===== config.mk =====
export PLATFORM = ihp-sg13g2
export DESIGN_NAME = cmp_sort_ctrl
export DESIGN_NICKNAME = d
export VERILOG_FILES = /design/src/rtl/cmp_sort_pkg.sv /design/src/rtl/cmp_swap.sv /design/src/rtl/cmp_sort_ctrl.sv
export SDC_FILE = /design/constraint.sdc
export NUM_CORES = 1
export LEC_CHECK = 0
export BUFFER_PORTS_ARGS = -buffer_cell sg13g2_buf_2
export CAP_MARGIN = 20
export CORE_UTILIZATION = 55
export CTS_BUF_LIST = sg13g2_buf_2 sg13g2_buf_4 sg13g2_buf_8
export CTS_CLUSTER_DIAMETER = 120
export DETAILED_ROUTE_END_ITERATION = 10
export GPL_ROUTABILITY_DRIVEN = 0
export PLACE_DENSITY = 0.73
export SLEW_MARGIN = 5
export SYNTH_ARGS = -nofsm -noshare
export SYNTH_HDL_FRONTEND = slang
export SYNTH_SLANG_ARGS = --single-unit

===== constraint.sdc =====
create_clock -name clk -period 5.2 [get_ports clk]
set_input_delay 0.26 -clock clk [delete_from_list [all_inputs] [get_ports clk]]
set_output_delay 0.26 -clock clk [all_outputs]
set_load 0.05 [all_outputs]

===== src/rtl/cmp_sort_pkg.sv =====
// Shared types and helpers for the cmp_sort_ctrl sorting controller.
package cmp_sort_pkg;

  typedef enum logic [1:0] {
    LOAD  = 2'd0,
    SORT  = 2'd1,
    DRAIN = 2'd2
  } state_t;

  function automatic int cnt_width(input int depth);
    int w;
    w = $clog2(depth);
    return (w < 1) ? 1 : w;
  endfunction

endpackage


===== src/rtl/cmp_swap.sv =====
// Combinational compare/swap cell: orders an unsigned pair, equal words stay put.
module cmp_swap #(
  parameter int WIDTH = 32
) (
  input  logic [WIDTH-1:0] a,
  input  logic [WIDTH-1:0] b,
  output logic [WIDTH-1:0] lo,
  output logic [WIDTH-1:0] hi,
  output logic             swap
);

  always_comb begin
    swap = a > b;
    lo   = swap ? b : a;
    hi   = swap ? a : b;
  end

endmodule


===== src/rtl/cmp_sort_ctrl.sv =====
// Batch bubble-sort controller sharing one cmp_swap across a DEPTH-word buffer.
// Optional macro CMP_SORT_EARLY_EXIT_EN ends SORT after a pass with no swaps.
module cmp_sort_ctrl
  import cmp_sort_pkg::*;
#(
  parameter int WIDTH = 32,
  parameter int DEPTH = 8
) (
  input  logic             clk,
  input  logic             rst_n,
  input  logic             in_valid,
  input  logic [WIDTH-1:0] in_data,
  output logic             in_ready,
  output logic             out_valid,
  output logic [WIDTH-1:0] out_data,
  input  logic             out_ready,
  output logic             busy
);

  localparam int CW = cnt_width(DEPTH);
  localparam logic [CW-1:0] ONE   = CW'(1);
  localparam logic [CW-1:0] LAST  = CW'(DEPTH - 1);
  localparam logic [CW-1:0] LAST2 = CW'(DEPTH - 2);

  state_t          state, state_nxt;
  logic [CW-1:0]   wr_idx, rd_idx, j, pass;
  logic [CW-1:0]   j_nxt;
  logic [WIDTH-1:0] mem [DEPTH];

  logic [WIDTH-1:0] lo, hi;
  logic             swap;
  logic             pass_end, sort_done, early_stop;

  assign j_nxt = j + ONE;

  cmp_swap #(.WIDTH(WIDTH)) u_cmp_swap (
    .a    (mem[j]),
    .b    (mem[j_nxt]),
    .lo   (lo),
    .hi   (hi),
    .swap (swap)
  );

`ifdef CMP_SORT_EARLY_EXIT_EN
  logic swapped, pass_swapped;

  // The flag is logically cleared at j=0, so ignore its stored value there.
  assign pass_swapped = ((j == '0) ? 1'b0 : swapped) | swap;
  assign early_stop   = !pass_swapped;

  always_ff @(posedge clk) begin
    if (!rst_n) begin
      swapped <= 1'b0;
    end else if (state == SORT) begin
      swapped <= pass_swapped;
    end
  end
`else
  assign early_stop = 1'b0;
`endif

  assign pass_end  = (j == LAST2);
  assign sort_done = pass_end && ((pass == LAST2) || early_stop);

  always_comb begin
    state_nxt = state;
    in_ready  = 1'b0;
    out_valid = 1'b0;
    busy      = 1'b0;
    out_data  = '0;
    unique case (state)
      LOAD: begin
        in_ready = 1'b1;
        if (in_valid && (wr_idx == LAST)) state_nxt = SORT;
      end
      SORT: begin
        busy = 1'b1;
        if (sort_done) state_nxt = DRAIN;
      end
      DRAIN: begin
        out_valid = 1'b1;
        out_data  = mem[rd_idx];
        if (out_ready && (rd_idx == LAST)) state_nxt = LOAD;
      end
      default: state_nxt = LOAD;
    endcase
  end

  always_ff @(posedge clk) begin
    if (!rst_n) begin
      state  <= LOAD;
      wr_idx <= '0;
      rd_idx <= '0;
      j      <= '0;
      pass   <= '0;
    end else begin
      state <= state_nxt;
      unique case (state)
        LOAD: if (in_valid) begin
          if (wr_idx == LAST) begin
            wr_idx <= '0;
            j      <= '0;
            pass   <= '0;
          end else begin
            wr_idx <= wr_idx + ONE;
          end
        end
        SORT: begin
          if (sort_done) begin
            j      <= '0;
            pass   <= '0;
            rd_idx <= '0;
          end else if (pass_end) begin
            j    <= '0;
            pass <= pass + ONE;
          end else begin
            j <= j_nxt;
          end
        end
        DRAIN: if (out_ready) begin
          if (rd_idx == LAST) begin
            rd_idx <= '0;
            wr_idx <= '0;
          end else begin
            rd_idx <= rd_idx + ONE;
          end
        end
        default: ;
      endcase
    end
  end

  // Buffer is never reset; a non-swapping compare leaves both words unchanged.
  always_ff @(posedge clk) begin
    if (rst_n) begin
      if (state == LOAD && in_valid) begin
        mem[wr_idx] <= in_data;
      end else if (state == SORT && swap) begin
        mem[j]     <= lo;
        mem[j_nxt] <= hi;
      end
    end
  end

endmodule


==> run summary, run 1 <==
Die Wd: 303 um
Total CTS buffers: 44
Dpl cell area: 40300 um2
Effective utilization at floorplan: 55.8%
Antenna-violating nets left: 0
Total Routing Usage GR: 14.0%
Post-layout min period: 4580 ps
Post-CTS Hold Buffers: 0
Hold Crit Class: input pin to flip-flop
RSZ-0062 raised after global routing: false
DRT iter0 DRCs: 2092
Setup Skew: 14.0 ps
Post-Layout Inst Area: 41500 um2
HPWL after detailed placement: 78300 um
Vias per std cell: 7.59
CP dominant cell by count: buf_1
Crit share post-route: 88.2%
Initial antenna violation count: 0
Worst-Skew Late Latency: 310 ps
Top FF cell, synth: dfrbpq_1
Die H: 303 um
Arr. time, crit path: 4760 ps
TritonRoute pass-1 iters: 5
FF-to-FF Start: j[2]$_SDFFE_PN0P_
Register clock-pin slew on the reported worst setup and hold paths: 30 ps
Vias in the first global route: 18800
Layout area overhead: 4.92%
WL/cell: 39.0 um
Post-synth top area cell: dfrbpq_1
Clk buf depth: 3
Fmax: 218 MHz
Total wire length: 102000 um
CTS tree: built
Share of the synthesized area in the top cell type: 34.2%
Clock sink count: 276
Metal3 WL: 46500 um
First-pass GRT wire length: 150000 um
Ant diodes: 0
Synth top cells by count: dfrbpq_1, o21ai_1, mux2_1
H-tree Lvls: 3
Die Area: 91900 um2
Dominant cells by area after synthesis: dfrbpq_1, mux4_1, mux2_1
Nets: 2645
WS Path Type: flip-flop to flip-flop
CP endpoint kind: flip-flop
Setup slack after layout: 615 ps
Max-fanout violation count: 0
Max Cap Viol: 0
Hold Startpoint: rst_n
Slew headroom: 65.5%
Core area: 70900 um2
Routed Metal4 length: 8770 um
Post-Synthesis Cells: 2255
Pleak: 2060 nW
Sum of negative setup slack: 0 ps
Peak supply drop: 3890 uV
Top Layer Used: Metal5
Syn_area_per_cell: 17.5 um2
Critical path origin: j[2]$_SDFFE_PN0P_
Non-Filler Instances: 2613
CP Cell Sequence: inv_2 -> xnor2_1 -> buf_1 -> mux2_1 -> o21ai_1 -> a221oi_1 -> o21ai_1 -> and2_1 -> a221oi_1 -> buf_1 -> a21oi_2 -> a21oi_1 -> buf_1 -> buf_1 -> o21ai_1
Largest net degree at the start of global routing: 9
DR DRC count: 0
Post_cts resized: 0
Pre-CTS worst setup slack: 734 ps
Routed vias: 19800
CP startpoint kind: flip-flop
Max Slew Vio Count: 0
CP max FO: 8
Clk Tree Root Cell: buf_8
Worst Tran Pin Value: 866 ps
PortBufs: 70
Final Hold Fails: 0
Syn. warnings: 1
Num rows: 70
IO Count: 71
Post-synthesis sequential area ratio: 34.2%
Synthesized flop and latch total: 276
Share of cells above drive strength 1: 5.82%
Synth cell types: 37
Critical path's largest stage delay: 700 ps
Setup Buffers After CTS: 0
Number of tapcells: 0
Most numerous cell in the Yosys netlist: dfrbpq_1
Slowest CP cell: xnor2_1
Tot Pwr: 0.00629 W
Mapped cell area: 39500 um2
Final setup violation count: 0
Placed cells: 2563
Wl on Metal2: 46100 um
PwrDens: 152 nW/um2
Global route overflow: 0
Status: complete, no violations
Crit path required time: 5370 ps
-- cells by family (layout without fill, tap and decap cells) --
| kind of cell | Yosys count | in the layout | synth area share, % |
|---|---|---|---|
| AO/OA/AOI/OAI | 655 | 655 | 17.4 |
| XOR/XNOR | 25 | 25 | 0.918 |
| buffers and inverters | 443 | 526 | 11.8 |
| flip-flops | 276 | 276 | 34.2 |
| multiplexers | 363 | 363 | 25.1 |
| other | 1 | 276 | 0.0184 |
| AND/OR/NAND/NOR | 492 | 492 | 10.6 |
-- worst max-delay path, delay by kind of cell (launching register included) --
kind	cells	cell delay, ps
AOI/OAI and AO/OA	7	1770
xor gates and xnor gates	1	700
buffers and inverters	5	1310
DFF	1	280
muxes	1	240
and+or+nand+nor	1	150
-- registers in the layout, summed over array words and instances, names as in the netlist, named ones only --
signal / flops
mem: 256
pass: 3
j: 3
wr_idx: 3
rd_idx: 3
state: 2
-- cell type report --
type | instances | area, um2
clock buffer | 49 | 1160
inverter | 120 | 660
multi-input combinational | 1535 | 21400
clock inverter | 1 | 10.9
tie | 276 | 2000
sequential | 276 | 13500
fill | 3735 | 29400
timing repair buffer | 356 | 2770
-- final timing paths --
path	slack [ps]	depth (start not counted)	to
max	620	15	mem[5][5]$_DFFE_PP_
min	140	3	wr_idx[1]$_SDFFE_PN0P_
max reg2reg	620	15	mem[5][5]$_DFFE_PP_
min reg2reg	330	2	flip-flop
-- per-layer routing --
layer | GRT usage (%) | up-vias
Metal2 | 33.6 | 9389
Metal3 | 22.8 | 1283
Metal5 | 0.0813 | -
Metal1 | - | 9112
Metal4 | 0.793 | 51
-- cells in the final DEF, fill, tap and decap left out, drive strengths merged --
master / count
buf: 405
dfrbpq: 276
tiehi: 276
o21ai: 238
mux2: 195
mux4: 168
a22oi: 166
a21oi: 136
nand2: 135
inv: 121
a221oi: 93
nor2: 92
nand2b: 61
nor2b: 46
nor3: 46
and2: 39
nand3: 29
xnor2: 22
a21o: 22
nand3b: 9
nand4: 8
or2: 8
and3: 7
nor4: 6
and4: 4
xor2: 3
or4: 1
or3: 1
-- metrics by stage --
step	utilization, %	hold WS (ps)
floorplan	-	281
CTS	58.5	97.7
finish	58.5	136
detailed placement	56.9	318
global route	58.5	98.0
global placement	56.9	313
-- power breakdown --
group / total [W] / internal (W) / switching [W]
Sequential: 0.00342 / 0.00320 / 0.000213
Clock: 0.00129 / 0.000696 / 0.000596
Combinational: 0.00158 / 0.000713 / 0.000871
Power figures use the tool's default switching activity.
==> run 2: changes to the inputs <==
BUFFER_PORTS_ARGS = unset   (was -buffer_cell sg13g2_buf_2)
DONT_BUFFER_PORTS = 1   (was unset)
PLACE_DENSITY = 0.72   (was 0.73)
==> run 2 against run 1 <==
Net effect:
- global-route usage barely moved
- critical endpoint is now mem[7][28]$_DFFE_PP_
- wire length rose by 0.10%
- final cell count fell by 2.9%
- sequential power barely moved
- largest power group unchanged
- final area fell by 1.7%
- via count fell by 1.8%
- non-clock buffer count fell by 77
- first-iteration DRC count fell by 14%
- setup slack improved by 44 ps
- critical path type unchanged
- total power fell by 0.56%
==> run summary, run 2 (synthesis results as in run 1) <==
Antenna-violating nets left: 0
Commonest cells after routing, fill and taps aside: dfrbpq_1, tiehi, buf_1
Max Slew Vio Count: 0
Worst Tran Pin Value: 1000 ps
Post-CTS Hold Buffers: 0
Total Routing Usage GR: 14.0%
Number of tapcells: 0
Share of cells above drive strength 1: 3.19%
DRT iter0 DRCs: 1795
Nets: 2568
Vias per std cell: 7.68
Setup Skew: 16.9 ps
Register clock-pin slew on the reported worst setup and hold paths: 40 ps
PwrDens: 153 nW/um2
DR DRC count: 0
Num rows: 70
Status: complete, no violations
Clk Tree Root Cell: buf_8
Die Wd: 303 um
IO Count: 71
WL/cell: 40.2 um
Fmax: 220 MHz
Total CTS buffers: 44
Arr. time, crit path: 4720 ps
Final setup violation count: 0
Global route overflow: 0
Core area: 70900 um2
Final Hold Fails: 0
WS Path Type: flip-flop to flip-flop
Peak supply drop: 6150 uV
Routed vias: 19500
Max-fanout violation count: 0
CTS tree: built
Setup Buffers After CTS: 0
Hold Crit Class: input pin to flip-flop
RSZ-0062 raised after global routing: false
Crit path required time: 5370 ps
Vias in the first global route: 18800
H-tree Lvls: 3
Post_cts resized: 0
Post-layout min period: 4540 ps
Ant diodes: 0
Largest register FFs: 256
Effective utilization at floorplan: 55.8%
HPWL after detailed placement: 78700 um
Slew headroom: 60.1%
Die Area: 91900 um2
Max Cap Viol: 0
Initial antenna violation count: 0
Tot Pwr: 0.00626 W
CP max FO: 8
Fill cells: 3797
Clk buf depth: 3
Layout area overhead: 3.12%
Worst-Skew Late Latency: 310 ps
Total wire length: 102000 um
First-pass GRT wire length: 149000 um
Pleak: 2080 nW
CP startpoint kind: flip-flop
TritonRoute pass-1 iters: 7
PortBufs: 0
Clock sink count: 276
Largest net degree at the start of global routing: 9
Crit share post-route: 87.3%
Sum of negative setup slack: 0 ps
Reg with most FFs: mem
CP endpoint kind: flip-flop
Die H: 303 um
[run 2: path summary, 6_finish.rpt]
kind	slack, ps	end	startpoint	cells past startpoint
hold / removal	50	wr_idx[1]$_SDFFE_PN0P_	rst_n	2
setup reg to reg	660	mem[7][28]$_DFFE_PP_	flip-flop	17
hold reg to reg	330	flip-flop	rd_idx[2]$_SDFFE_PN0P_	2
setup / recovery	660	mem[7][28]$_DFFE_PP_	flip-flop	17
[run 2: layout make-up]
class	instances	area [um2]	share of cell area [%]
tie	276	2000	4.91
inverter	120	660	1.62
multi-input combinational	1535	21400	52.4
timing repair buffer	279	2060	5.05
clock inverter	1	10.9	0.0267
sequential	276	13500	33.2
clock buffer	49	1160	2.83
[run 2: power breakdown]
group	internal [W]	switching, W
Sequential	0.00320	0.000219
Combinational	0.000704	0.000848
Clock	0.000696	0.000586
[run 2: per-layer routing]
metal,GRT usage [%],vias up,wire [um]
Metal5,0.137,-,660
Metal4,0.936,67,8330
Metal3,23.0,1193,46400
Metal2,33.0,9262,46600
Metal1,-,8960,-
[run 2: metrics by stage]
stage | util (%) | cell area (um2) | cells | worst slack (ps) | hold slack, ps
final | 57.5 | 40800 | 2536 | 659 | 54.3
after global routing | 57.5 | 40800 | 2536 | 570 | 17.4
after CTS | 57.5 | 40800 | 2536 | 840 | 28.4
after detailed placement | 55.9 | 39600 | 2486 | 849 | 309
after global placement | 55.9 | 39600 | 2486 | 963 | 303
after floorplan | - | 41500 | 2530 | 2670 | 281
[run 2: critical path: stages, from the launching register on]
cell	delay [ps]
dfrbpq_1	410
buf_2	300
buf_1	310
mux4_1	310
mux2_1	240
inv_1	190
o21ai_1	110
nand3_1	70
nand4_1	160
a21o_1	200
nand2_1	140
buf_1	220
buf_1	230
nand2_1	80
o21ai_1	770
buf_1	450
a22oi_1	140
o21ai_1	60
